[config.mk]
export PLATFORM = asap7
export DESIGN_NAME = sync_fifo_lvl
export DESIGN_NICKNAME = d
export VERILOG_FILES = /design/src/rtl/fifo_pkg.sv /design/src/rtl/fifo_ram.sv /design/src/rtl/sync_fifo_lvl.sv
export SDC_FILE = /design/constraint.sdc
export NUM_CORES = 1
export LEC_CHECK = 0
export BUFFER_PORTS_ARGS = -buffer_cell BUFx2_ASAP7_75t_R
export CAP_MARGIN = 40
export CORE_UTILIZATION = 34
export CORNER = TC
export DETAILED_ROUTE_END_ITERATION = 8
export GPL_TIMING_DRIVEN = 1
export PLACE_DENSITY = 0.56
export SYNTH_ARGS = -nofsm -noshare
export SYNTH_HDL_FRONTEND = slang
export SYNTH_HIERARCHICAL = 1
export SYNTH_MINIMUM_KEEP_SIZE = 0
export SYNTH_SLANG_ARGS = --single-unit
[constraint.sdc]
# times in ps, capacitances in fF
create_clock -name iClk -period 460 [get_ports iClk]
set_clock_uncertainty 20 [all_clocks]
set_input_delay 23 -clock iClk [delete_from_list [all_inputs] [get_ports iClk]]
set_output_delay 23 -clock iClk [all_outputs]
set_load 2 [all_outputs]
[src/rtl/fifo_pkg.sv]
// Shared FIFO helpers: sizing rules and accept-decode constants for the
// sync/async/multi-channel FIFO family.
package fifo_pkg;

    function automatic int clog2(input int value);
        int result;
        int v;
        result = 0;
        v      = value - 1;
        while (v > 0) begin
            result++;
            v = v >> 1;
        end
        return result;
    endfunction

    function automatic int depth_of(input int addr_width);
        return 1 << addr_width;
    endfunction

    // The count must represent 0..DEPTH inclusive, hence one bit above the address.
    function automatic int cnt_width_of(input int addr_width);
        return clog2(depth_of(addr_width) + 1);
    endfunction

    // A read in the same cycle frees the slot, so a write to a full FIFO is still taken.
    localparam logic WR_ON_FULL_WITH_RD = 1'b1;

endpackage

[src/rtl/fifo_ram.sv]
// Simple dual-port RAM: synchronous write, synchronous registered read, no reset.
module fifo_ram #(
    parameter int DATA_WIDTH = 8,
    parameter int ADDR_WIDTH = 6
) (
    input  logic                  clk,
    input  logic                  wr_en,
    input  logic [ADDR_WIDTH-1:0] wr_addr,
    input  logic [DATA_WIDTH-1:0] wr_data,
    input  logic                  rd_en,
    input  logic [ADDR_WIDTH-1:0] rd_addr,
    output logic [DATA_WIDTH-1:0] rd_data
);

    logic [DATA_WIDTH-1:0] mem [0:(1 << ADDR_WIDTH)-1];

    // Same-address read and write return the old word, which is what a full FIFO needs.
    always_ff @(posedge clk) begin
        if (wr_en) begin
            mem[wr_addr] <= wr_data;
        end
        if (rd_en) begin
            rd_data <= mem[rd_addr];
        end
    end

endmodule

[src/rtl/sync_fifo_lvl.sv]
// Parametrised synchronous FIFO with level flags, flush and registered read port.
// Define SYNC_FIFO_ERR_FLAGS_EN to build the sticky overflow/underflow flags.
module sync_fifo_lvl
    import fifo_pkg::*;
#(
    parameter int DATA_WIDTH = 8,
    parameter int ADDR_WIDTH = 6,
    parameter int CNT_WIDTH  = cnt_width_of(ADDR_WIDTH)
) (
    input  logic                  iClk,
    input  logic                  iRst,
    input  logic                  iFlush,
    input  logic                  iW_EN,
    input  logic [DATA_WIDTH-1:0] iData,
    input  logic                  iR_EN,
    output logic [DATA_WIDTH-1:0] oData,
    output logic                  oValid,
    output logic                  oFull,
    output logic                  oEmpty,
    output logic [CNT_WIDTH-1:0]  oCount,
    input  logic [CNT_WIDTH-1:0]  iAFullThr,
    input  logic [CNT_WIDTH-1:0]  iAEmptyThr,
    output logic                  oAFull,
    output logic                  oAEmpty,
    output logic                  oOvf,
    output logic                  oUdf
);

    localparam int                   DEPTH    = depth_of(ADDR_WIDTH);
    localparam logic [CNT_WIDTH-1:0] FULL_CNT = CNT_WIDTH'(DEPTH);
    localparam logic [CNT_WIDTH-1:0] CNT_ONE  = CNT_WIDTH'(1);
    localparam logic [ADDR_WIDTH-1:0] PTR_ONE = ADDR_WIDTH'(1);

    logic [ADDR_WIDTH-1:0] wr_ptr;
    logic [ADDR_WIDTH-1:0] rd_ptr;
    logic [CNT_WIDTH-1:0]  count;
    logic                  rd_acc;
    logic                  wr_acc;
    logic                  has_data;
    logic [DATA_WIDTH-1:0] ram_q;

    assign oEmpty  = (count == '0);
    assign oFull   = (count == FULL_CNT);
    assign oCount  = count;
    assign oAFull  = (count >= iAFullThr);
    assign oAEmpty = (count <= iAEmptyThr);

    assign rd_acc = iR_EN & ~oEmpty;
    assign wr_acc = iW_EN & (~oFull | (WR_ON_FULL_WITH_RD & iR_EN));

    fifo_ram #(
        .DATA_WIDTH (DATA_WIDTH),
        .ADDR_WIDTH (ADDR_WIDTH)
    ) u_ram (
        .clk     (iClk),
        .wr_en   (wr_acc & ~iFlush),
        .wr_addr (wr_ptr),
        .wr_data (iData),
        .rd_en   (rd_acc & ~iFlush),
        .rd_addr (rd_ptr),
        .rd_data (ram_q)
    );

    // The RAM output register has no reset, so oData reads 0 until the first pop.
    assign oData = has_data ? ram_q : '0;

    always_ff @(posedge iClk or posedge iRst) begin
        if (iRst) begin
            wr_ptr   <= '0;
            rd_ptr   <= '0;
            count    <= '0;
            oValid   <= 1'b0;
            has_data <= 1'b0;
        end else if (iFlush) begin
            wr_ptr <= '0;
            rd_ptr <= '0;
            count  <= '0;
            oValid <= 1'b0;
        end else begin
            if (wr_acc) begin
                wr_ptr <= wr_ptr + PTR_ONE;
            end
            if (rd_acc) begin
                rd_ptr   <= rd_ptr + PTR_ONE;
                has_data <= 1'b1;
            end
            oValid <= rd_acc;
            case ({wr_acc, rd_acc})
                2'b10:   count <= count + CNT_ONE;
                2'b01:   count <= count - CNT_ONE;
                default: count <= count;
            endcase
        end
    end

`ifdef SYNC_FIFO_ERR_FLAGS_EN
    always_ff @(posedge iClk or posedge iRst) begin
        if (iRst) begin
            oOvf <= 1'b0;
            oUdf <= 1'b0;
        end else if (iFlush) begin
            oOvf <= 1'b0;
            oUdf <= 1'b0;
        end else begin
            if (iW_EN & ~wr_acc) begin
                oOvf <= 1'b1;
            end
            if (iR_EN & oEmpty) begin
                oUdf <= 1'b1;
            end
        end
    end
`else
    assign oOvf = 1'b0;
    assign oUdf = 1'b0;
`endif

endmodule

### After elaboration in Yosys (flattened, before gate mapping)

Memories as Yosys holds them, arrays and structs flattened. A register that Yosys moved wholly into a read port is not among the register bits.
Index checks and enable logic that the tools add are counted.

| word-level totals | value |
|---|---|
| logic and storage cells | 38 |
| bits of input ports | 27 |
| memories kept | 1 |
| bits in registers | 21 |
| memory bits (writable) | 512 |

| cells by class | value |
|---|---|
| mux-type cells | 10 |
| eq/ne operators | 3 |
| add/subtract/negate cells | 4 |
| order comparisons | 2 |
| reduce and logical (&&, ||, !) cells | 5 |
| bitwise gates (word level) | 8 |

Memory list:

| name | depth | bits a word | rd ports | clocked after Yosys merged registers in | wr ports | RTL line | RTL |
|---|---|---|---|---|---|---|---|
| u_ram.mem | 64 | 8 | 1 | 1 | 1 | fifo_ram.sv:15 | `logic [DATA_WIDTH-1:0] mem [0:(1 << ADDR_WIDTH)-1];` |

Operators with widths:

| kind | number |
|---|---|
| 2-to-1 mux 6 bit | 4 |
| one-hot mux 7 bit (2 select lines) | 1 |
| adder 6 x 1 -> 6 bit (second input constant) | 2 |
| 2-to-1 mux 8 bit | 1 |
| adder 7 x 1 -> 7 bit (second input constant) | 1 |
| == test 7 bit (second input constant) | 1 |
| greater-or-equal comparator 7 bit | 1 |
| <= comparator 7 bit | 1 |
| logical NOT 7 bit | 1 |
| 2-to-1 mux 7 bit | 1 |
| subtractor 7 x 1 -> 7 bit (second input constant) | 1 |
| AND 1 bit | 4 |
| nonzero test 2 bit | 2 |
| 2-to-1 mux 1 bit | 3 |
| NOT 1 bit | 3 |
| nonzero test 3 bit | 1 |
| == test 2 x 1 -> 1 bit (second input constant) | 1 |
| == test 2 bit (second input constant) | 1 |
| AND reduction 2 bit | 1 |
| bitwise OR 1 bit | 1 |

### Longest topological paths before layout

Gate-level depths: netlist of run 1.

| logic depth | value |
|---|---|
| word-level depth | 7 |
| depth in mapped cells | 13 |
| depth with buffers taken out | 9 |

### By module

The synthesis of run 1 kept the hierarchy.

By module, submodules not included:

| module | area each (µm²) | cells each | times used | seq. area each (µm²) |
|---|---|---|---|---|
| fifo_ram | 357.443 | 2789 | 1 | 151.632 |
| sync_fifo_lvl | 23.197 | 178 | 1 | 7.961 |

### Worst setup path after synthesis of run 1

Ideal clock, no wire load.

| timing | value |
|---|---|
| path type | register to register |
| from | register count[1], in the netlist oCount[1] |
| to | memory u_ram.mem[4][0] |
| data required time | 421.8 ps |
| setup slack | 22.9 ps |
| cell stages (with the launch flop) | 11 |
| data arrival time | 398.9 ps |
| library setup time | 18.2 ps |
| period minus slack after synthesis | 437.1 ps |
| cell sequence | DFFASRHQNx1 AND4x1 BUFx6f AO31x2 NOR2x1 AND2x2 AND3x1 BUFx2 NAND2x1 BUFx2 OA21x2 |

| between the ends | value |
|---|---|
| longest elaborated chain between the ends | 7 |

Ends and longest elaborated chain:

| item | RTL line | RTL |
|---|---|---|
| start: declaration | sync_fifo_lvl.sv:36 | `logic [CNT_WIDTH-1:0] count;` |
| start signal: assignment | sync_fifo_lvl.sv:89 | `2'b10: count <= count + CNT_ONE;` |
| start signal: assignment | sync_fifo_lvl.sv:90 | `2'b01: count <= count - CNT_ONE;` |
| start signal: assignment | sync_fifo_lvl.sv:91 | `default: count <= count;` |
| == test 7 bit | sync_fifo_lvl.sv:43 | `assign oFull = (count == FULL_CNT);` |
| NOT 1 bit | sync_fifo_lvl.sv:49 | `assign wr_acc = iW_EN & (~oFull \| (WR_ON_FULL_WITH_RD & iR_EN));` |
| bitwise OR 1 bit | sync_fifo_lvl.sv:49 |  |
| AND 1 bit | sync_fifo_lvl.sv:49 |  |
| AND 1 bit | sync_fifo_lvl.sv:56 | `.wr_en (wr_acc & ~iFlush),` |
| 2-to-1 mux 1 bit | fifo_ram.sv:19 | `if (wr_en) begin` |
| 2-to-1 mux 1 bit (implied by the code) | fifo_ram.sv:20 | `mem[wr_addr] <= wr_data;` |
| end: declaration | fifo_ram.sv:15 |  |

Every way passes these cells.

### Worst setup path in the final report of run 1

| timing | value |
|---|---|
| from | register count[6], in the netlist oCount[6] |
| to | register count[6], in the netlist oCount[6] |

| between the ends | value |
|---|---|
| longest elaborated chain between the ends | 7 |
| elaborated cells between the ends (all ways) | 14 |
| classes of those cells | 2 x add/sub; 3 x eq/ne; 2 x mux; 5 x bitwise; 2 x reduce/logical |

Ends and longest elaborated chain:

| item | RTL line | RTL |
|---|---|---|
| == test 7 bit | sync_fifo_lvl.sv:43 |  |
| NOT 1 bit | sync_fifo_lvl.sv:49 |  |
| bitwise OR 1 bit | sync_fifo_lvl.sv:49 |  |
| AND 1 bit | sync_fifo_lvl.sv:49 |  |
| == test 2 x 1 -> 1 bit or == test 2 bit (tied branches) | sync_fifo_lvl.sv:88 | `case ({wr_acc, rd_acc})` |
| one-hot mux 7 bit (2 select lines) | sync_fifo_lvl.sv:88 |  |
| 2-to-1 mux 7 bit | sync_fifo_lvl.sv:74 | `end else if (iFlush) begin` |

Several ways; a longest one is shown, not always the timed one.
A chain may end at the register's enable or synchronous reset.

==> metrics.txt, run 1 <==
largest stage delay on the critical path 64 ps; peak supply drop 3.67 mV; Syn Inst Count 2967; largest net degree at the start of global routing 87; DRC viols 0; Post-Syn Area 381 sq um; Final min period 439 ps; wire per inst 2.74 um; core area 1110 sq um; first-pass detailed-route iteration total 5; routability congestion estimate 0.575; fmax 2280 MHz; Detail Placement HPWL 5.74 mm; CTS HTree Levels 2; worst hold path class in -> async; XOR/XNOR Fraction of Synth Area 0.337%; clock sinks 541; Initial DRC Count 561; Root Driver BUFx8; Area growth syn-to-layout 5.11%; synth unique cells 40; WHS 10.1 ps; cts hold-fix bufs 40; CTS buffer count 34; final non-filler cell total 3276; Ys Warns 33; CP Max Fanout 9; power density cells 9980 nW/um^2; via count 25600; Compound-Gate Fraction of Synth Area 27.1%; Max transition margin 35.1%; most used cell, CP BUFx2; setup bufs post-CTS 0; critical path class reg -> reg; Total Routing Usage GR 8.27%; Least-Margin Pin Slew 208 ps; n_diodes 0; WL M4 620 um; wire length on M2 4.10 mm; post-synth top area share 39.8%; fraction of layout cells with a size suffix above 1 28.4%; Worst-path clk slew 15 ps; M3 usage 15.9%; TritonCTS clock tree done; Initial Util 34.3%; routed length on M3 4.13 mm; Finish-stage setup viols 0; row cnt 123; max_cap viols 0; final WL 8.97 mm; gr busiest metal M2; via count of the first global-routing pass 21500; nature of the critical path startpoint register; total grt overflow 0; die area 1260 sq um; largest family of logic cells by synthesized area compound AO/OA/AOI/OAI gates; setup TNS 0 ps; Die Height 35.5 um; post-synthesis simple-gate area fraction 21.8%; PortBufs 46; total power 3990 uW; IO Count 49; post-synthesis adder-cell area fraction 0.157%; Die X 35.5 um; Area contributors post-synth DFFHQNx1, AO21x1, NAND2x1; Final nets 2972; first-pass GRT wire length 13.1 mm; Worst R2R Start oCount[6]; placed insts 3176; DR vias/cell 7.81; post-route antenna net violation count 0; top_reg_cell synth DFFHQNx1; flip-flop and latch count after synthesis 541; Worst Setup End Kind register; top cells by count, synth DFFHQNx1, AO21x1, NAND2x1; Avg Cell Area, Syn 0.128 sq um; Clock Latency Late Sink 95 ps; asr flop ratio synth 3.88%; M2 Track Usage GR 21.9%; post-CTS resize count 0; RSZ-0062 raised after global routing false; R2R depth 13; Fill cells 5290; reg2reg setup slack 21 ps; Critical Path AT 498 ps; slowest CP cell DFFASRHQNx1; final hold violation count 0; outcome finished clean; Critical Path RT 518 ps; Max Slew Vio Count 0; most numerous cell in the Yosys netlist DFFHQNx1; Static Leakage 0.391 uW; register area share after synthesis 41.9%; M4 Resource Use GR 1.55%; largest area contributor in the netlist DFFHQNx1; ratio of final minimum period to clock period 95.4%; CTS Buffer Depth 3; crit path cell chain BUFx3, AND3x2, AOI211x1, BUFx2, INVx3, FAx1, INVx1, OR4x1, OA33x2, OR4x1, BUFx2, OAI21x1, BUFx2; RR Endpoint oCount[6]
==> sequential cells by signal, summed over array words and instances, names as in the netlist <==
register       cells
u_ram/mem        512
u_ram/rd_data      8
oCount             7
rd_ptr             6
wr_ptr             6
has_data           1
oValid             1
==> placed cells by master (no fill, tap or decap), types with 32 or more instances in the layout <==
cell	synthesis	routed
OAI21x1	44	44
AO21x1	391	391
OR2x2	49	49
BUFx2	221	90
DFFHQNx1	520	520
OA211x2	193	193
NOR2x1	258	258
NAND2x1	389	389
AO221x1	35	35
INVx1	248	244
BUFx3	6	67
OA21x2	240	240
AND3x1	123	123
BUFx16f	0	32
AND2x2	60	60
OR4x1	35	35
==> where the power goes <==
part | internal (uW) | total [uW] | leakage (uW) | switching (uW)
clock network | 694 | 1210 | 0.0239 | 515
logic | 568 | 1250 | 0.252 | 679
registers | 1490 | 1540 | 0.115 | 40.6
==> worst max-delay path by stage <==
stage | cells past startpoint | from | endpoint
finish | 13 | oCount[6] | oCount[6]
global route | 13 | oCount[6] | oCount[6]
CTS | 13 | oCount[6] | oCount[6]
detailed placement | 6 | oCount[3] | u_ram/mem[39][1]
global placement | 7 | oCount[5] | u_ram/mem[31][2]
floorplan | 10 | oCount[1] | u_ram/mem[4][0]
==> area by class of cell <==
type                       count  area, sq um  share of cell area [%]
sequential                   541          160                    39.9
tie                           23         1.01                   0.251
clock buffer                  57         15.2                    3.79
timing repair buffer         176         15.9                    3.97
multi-input combinational   1917          188                    47.0
tap                          308         8.98                    2.24
clock inverter                 3        0.350                  0.0875
inverter                     251         11.1                    2.78
==> metal layers <==
layer  vias to the layer above  part of all wire, %
M1                        9887                    -
M2                       14600                   46
M3                        1073                   46
M4                          83                  6.9
M5                           0                  1.3
M6                           0                    0
M7                           -                    0
==> per-stage QoR <==
step                utilization [%]  worst slack, ps  area, sq um
floorplan                         -             22.9          382
global placement               34.4             44.1          382
detailed placement             34.4             41.7          382
CTS                            36.0             21.7          400
global route                   36.0             5.18          400
finish                         36.0             21.0          400
==> logic make-up (layout without fill, tap and decap cells) <==
family          count (synthesis)  in the layout
flops                         541            541
buf+inv                       507            487
simple gates                  939            939
other cells                     2             23
compound gates                966            966
fa+ha+maj                       4              4
xor+xnor                        8              8
==> critical path, delay by kind of cell (launching register included) <==
family | cells | cell delay (ps)
DFF | 1 | 64
and+or+nand+nor | 3 | 107
AOI/OAI and AO/OA | 3 | 67
adders and majority gates | 1 | 30
buffers and inverters | 6 | 134
No activity file was read; power rests on OpenSTA's default activity.
==> run 2, diff against run 1 <==
==> constraint.sdc (replaced) <==
# times in ps, capacitances in fF
create_clock -name iClk -period 486 [get_ports iClk]
set_clock_uncertainty 20 [all_clocks]
set_input_delay 24.3 -clock iClk [delete_from_list [all_inputs] [get_ports iClk]]
set_output_delay 24.3 -clock iClk [all_outputs]
set_load 2 [all_outputs]
==> metrics.txt, run 2 (synthesis gave the netlist of run 1 again) <==
outcome finished clean; M2 Track Usage GR 21.6% (-0.36 points); clock sinks 541 (unchanged); core area 1110 sq um (unchanged); post-route antenna net violation count 0 (unchanged); row cnt 123 (unchanged); cts hold-fix bufs 58 (+45%); Final Instance Area 400 sq um (about the same); DR vias/cell 7.80 (-0.14%); M4 Resource Use GR 1.68% (+0.13 points); Fill cells 5244 (-0.87%); TritonCTS clock tree done; CTS buffer count 31 (-8.8%); max_cap viols 0 (unchanged); Initial DRC Count 569 (+1.4%); Least-Margin Pin Slew 223 ps (+15.8 ps); total grt overflow 0 (unchanged); crit path cell chain INVx4, BUFx10, OA211x2, OA21x2, OA221x2, AO31x2, OA222x2; power density cells 9290 nW/um^2 (-6.9%); post-CTS resize count 0 (unchanged); total power 3710 uW (-7.0%); max reg flops 512 (unchanged); largest net degree at the start of global routing 80 (-8.0%); Root Driver BUFx8; DRC viols 0 (unchanged); RR Endpoint u_ram/rd_data[7]; most frequent cells in the layout DFFHQNx1, AO21x1, NAND2x1; Worst Setup End Kind register; gr busiest metal M2; commonest non-fill, non-tap cell in the layout DFFHQNx1; WHS Path Cells 3; Area growth syn-to-layout 5.08% (about the same); first-pass detailed-route iteration total 5 (unchanged); Finish-stage setup viols 0 (unchanged); Die Height 35.5 um (unchanged); Final min period 457 ps (+17.7 ps); reg2reg setup slack 29 ps (+8 ps); CTS HTree Levels 1 (-1); Clock Latency Late Sink 110 ps (+14 ps); die area 1260 sq um (unchanged); fraction of layout cells with a size suffix above 1 28.6% (+0.17 points); nature of the critical path startpoint register; CP Max Fanout 79 (+70); critical path class reg -> reg; worst hold path class in -> reg; area taken by multi-input logic gates 188 sq um (unchanged); hold wc startpoint iData[6]; via count of the first global-routing pass 21800 (+1.2%); dpl cell area 381 sq um (-0.22%); Initial Util 34.3% (unchanged); final non-filler cell total 3283 (+0.21%); R2R depth 7 (-6); Worst R2R Start rd_ptr[0]; Final nets 2978 (+0.20%); placed insts 3167 (-0.28%); largest stage delay on the critical path 81 ps (+16 ps); FF+latch area 160 sq um (unchanged); DP Worst Slack 48.2 ps (+6.44 ps); Max transition margin 30.2% (-4.9 points); M3 usage 16.0% (+0.14 points); Die X 35.5 um (unchanged); RSZ-0062 raised after global routing false; Max Slew Vio Count 0 (unchanged); via count 25600 (+0.078%); Worst-path clk slew 18 ps (+3 ps); Critical Path AT 535 ps (+38 ps); peak supply drop 3.16 mV (-14%); PortBufs 46 (unchanged); Static Leakage 0.389 uW (-0.46%); Total Routing Usage GR 8.25% (-0.019 points); final hold violation count 0 (unchanged); Critical Path RT 565 ps (+46 ps); hold endpoint u_ram/mem[6][6]; IO Count 49 (unchanged); fmax 2190 MHz (-3.9%); Detail Placement HPWL 5.65 mm (-1.6%); first-pass GRT wire length 13.2 mm (+0.50%); n_diodes 0 (unchanged); fin worst setup slack 29.3 ps (+8.34 ps); routability congestion estimate 0.562 (-2.2%); wire per inst 2.74 um (about the same); CTS Buffer Depth 3 (unchanged); setup bufs post-CTS 0 (unchanged); setup TNS 0 ps (unchanged); Top reg by flops u_ram/mem; ratio of final minimum period to clock period 94.0% (-1.5 points); final WL 8.98 mm (+0.16%); slowest CP cell DFFASRHQNx1
## run 2: metrics by stage
stage / hold WS (ps) / utilization, %
3_5_place_dp: 33.4 / 34.3
2_1_floorplan: 14.4 / -
4_1_cts: 0.114 / 36.0
5_1_grt: 3.53 / 36.0
3_3_place_gp: 32.8 / 34.3
6_report: 10.4 / 36.0
## run 2: cell type report
class / count / share of cell area (%)
Tie cell: 23 / 0.252
Tap cell: 308 / 2.25
Multi-Input combinational cell: 1917 / 47.0
Sequential cell: 541 / 39.9
Timing Repair Buffer: 185 / 4.09
Clock inverter: 9 / 0.332
Inverter: 251 / 2.78
Clock buffer: 49 / 3.41
## run 2: layer usage
layer / routed length (um) / vias to the layer above / part of all wire, %
M1: - / 9901 / -
M2: 4060 / 14500 / 45
M3: 4150 / 1103 / 46
M4: 655 / 79 / 7.3
M5: 118 / 0 / 1.3
M6: 0 / 0 / 0
M7: 0 / - / 0
## run 2: worst max-delay path by stage
stage | from | to | slack [ps] | cells after the start
floorplan | oCount[1] | u_ram/mem[4][0] | 49 | 10
global placement | oCount[3] | u_ram/mem[4][4] | 52 | 7
detailed placement | oCount[3] | u_ram/mem[4][0] | 48 | 7
CTS | oCount[0] | oCount[6] | 36 | 12
global route | oCount[0] | oCount[6] | 18 | 12
finish | rd_ptr[0] | u_ram/rd_data[7] | 29 | 7
## run 2: power by group
group	internal [uW]	switching [uW]	leakage (uW)
Sequential	1410	38.5	0.115
Combinational	524	642	0.252
Clock	606	493	0.0225
## run 2: worst max-delay path: cells and delay by family, from the launching register on
kind,cells,cell delay [ps]
AO/OA/AOI/OAI,5,196
flip-flops,1,81
buffers and inverters,2,83
==> run 3, diff against run 2 <==
==> constraint.sdc (replaced) <==
# times in ps, capacitances in fF
create_clock -name iClk -period 486 [get_ports iClk]
set_clock_uncertainty 20 [all_clocks]
set_input_delay 97.2 -clock iClk [delete_from_list [all_inputs] [get_ports iClk]]
set_output_delay 97.2 -clock iClk [all_outputs]
set_load 2 [all_outputs]
==> metrics.txt, run 3 (synthesis gave the netlist of run 1 again) <==
outcome finished clean; Worst Setup End Kind primary output; reg2reg setup slack 12 ps (-17 ps); routability congestion estimate 0.560 (-0.28%); WHS 11.4 ps (+0.997 ps); R2R depth 10 (+3); ratio of final minimum period to clock period 97.6% (+3.6 points); critical path class reg -> out; commonest non-fill, non-tap cell in the layout DFFHQNx1; RR Endpoint u_ram/mem[36][3]; CTS Buffer Depth 3 (unchanged); placed insts 3173 (+0.19%); first-pass GRT wire length 12.9 mm (-1.9%); CTS HTree Levels 1 (unchanged); nature of the critical path startpoint register; IO Count 49 (unchanged); Die Height 35.5 um (unchanged); Worst Path Buf+Inv 2 (unchanged); fraction of layout cells with a size suffix above 1 27.4% (-1.2 points); most used cell, CP OA22x2; final WL 8.76 mm (-2.4%); post-route antenna net violation count 0 (unchanged); Worst R2R Start oCount[0]; Least-Margin Pin Slew 202 ps (-21.5 ps); DRC viols 0 (unchanged); Area growth syn-to-layout 3.90%; total power 3650 uW (-1.8%); Finish-stage setup viols 0 (unchanged); DP Worst Slack 32.2 ps (-16.0 ps); max reg flops 512 (unchanged); via count 25200 (-1.6%); Max transition margin 36.9% (+6.7 points); Critical Path AT 357 ps (-178 ps); Worst-path clk slew 17 ps (about the same); CP Max Fanout 4 (-95%); largest net degree at the start of global routing 65 (-19%); largest stage delay on the critical path 62 ps (-19 ps); worst hold path class in -> async; final hold violation count 0 (unchanged); Final nets 2931 (-1.6%); fmax 2110 MHz (-3.7%); crit path cell chain BUFx3, OA22x2, OA22x2, AO221x1, AO21x1, OA211x2, BUFx6f; power density cells 9230 nW/um^2 (-0.67%); Detail Placement HPWL 5.55 mm (-1.9%); via count of the first global-routing pass 21600 (-0.85%); core area 1110 sq um (unchanged); Final min period 474 ps (+17.7 ps); first-pass detailed-route iteration total 4 (-1); max_cap viols 0 (unchanged); most frequent cells in the layout DFFHQNx1, AO21x1, NAND2x1; clock sinks 541 (unchanged); wire per inst 2.71 um (-0.92%); Top reg by flops u_ram/mem; row cnt 123 (unchanged); final non-filler cell total 3233 (-1.5%); CTS buffer count 31 (unchanged); CP Launch Point oCount[1]; Die X 35.5 um (unchanged); peak supply drop 3.17 mV (+0.27%); Initial Util 34.3% (unchanged); RSZ-0062 raised after global routing true; total grt overflow 0 (unchanged); Clock Latency Late Sink 109 ps (about the same); TritonCTS clock tree done; PortBufs 46 (unchanged); Max Slew Vio Count 0 (unchanged); Initial DRC Count 560 (-1.6%); DR vias/cell 7.80 (about the same); CP top delay family compound AO/OA/AOI/OAI gates; Total Routing Usage GR 8.08% (-0.17 points); Static Leakage 0.385 uW (-1.0%); Root Driver BUFx8; die area 1260 sq um (unchanged); Critical Path RT 369 ps (-196 ps); slowest CP cell DFFASRHQNx1; n_diodes 0 (unchanged); fin worst setup slack 11.6 ps (-17.7 ps)
run 3: cell types whose count changed in the layout (fill, tap and decap cells not counted), moves of 5 or more:
| cell | before | now |
|---|---|---|
| BUFx2 | 106 | 50 |
| BUFx6f | 15 | 23 |
| BUFx10 | 7 | 12 |
| BUFx24 | 7 | 2 |
run 3: worst reg2reg max path, delay by kind of cell, from the launching register on:
family                 cells  stage delay [ps]
and+or+nand+nor            6              262
AOI/OAI and AO/OA          2               57
DFF                        1               74
buffers and inverters      2               46
run 3: layer usage:
layer	up-vias	wire length, um	GRT usage (%)	share of wire [%]
M6	0	3	0	0.034
M2	14300	4020	21.3	46
M7	-	0	0	0
M4	83	612	1.45	7.0
M3	1047	4000	15.5	46
M5	2	128	1.08	1.5
M1	9803	-	-	-
run 3: through the flow:
step,setup TNS (ps),cell area [sq um],utilization [%]
3_5_place_dp,0,382,34.4
3_3_place_gp,0,382,34.4
4_1_cts,0,395,35.6
2_1_floorplan,0,382,-
5_1_grt,-2.27,395,35.6
6_report,0,395,35.6
run 3: how the worst max path moves through the flow:
| stage | slack (ps) | endpoint | depth (start not counted) |
|---|---|---|---|
| after detailed placement | 32 | u_ram/mem[60][2] | 8 |
| after global placement | 39 | u_ram/mem[60][2] | 8 |
| after global routing | -2 | oAEmpty | 7 |
| after CTS | 1 | oAEmpty | 7 |
| after floorplan | 49 | u_ram/mem[4][0] | 10 |
| final | 12 | oAEmpty | 7 |
run 3: layout make-up:
| type | count | area (sq um) |
|---|---|---|
| Sequential cell | 541 | 160 |
| Tap cell | 308 | 8.98 |
| Tie cell | 23 | 1.01 |
| Inverter | 251 | 11.1 |
| Fill cell | 5228 | 715 |
| Clock inverter | 6 | 0.802 |
| Multi-Input combinational cell | 1917 | 188 |
| Timing Repair Buffer | 138 | 13.4 |
| Clock buffer | 49 | 12.6 |
run 3: what timing repair did:
item | in CTS | in global routing
pin swaps | 0 | 3
hold buffers | 2 | 0
setup buffers | 3 | 1
resized for setup | 2 | 1
endpoints found under the hold margin | 3 | 0
endpoints found under the setup margin | 2 | 1
run 3: where the power goes:
| group | internal (uW) | switching [uW] |
|---|---|---|
| Clock | 547 | 482 |
| Sequential | 1410 | 40.1 |
| Combinational | 526 | 640 |
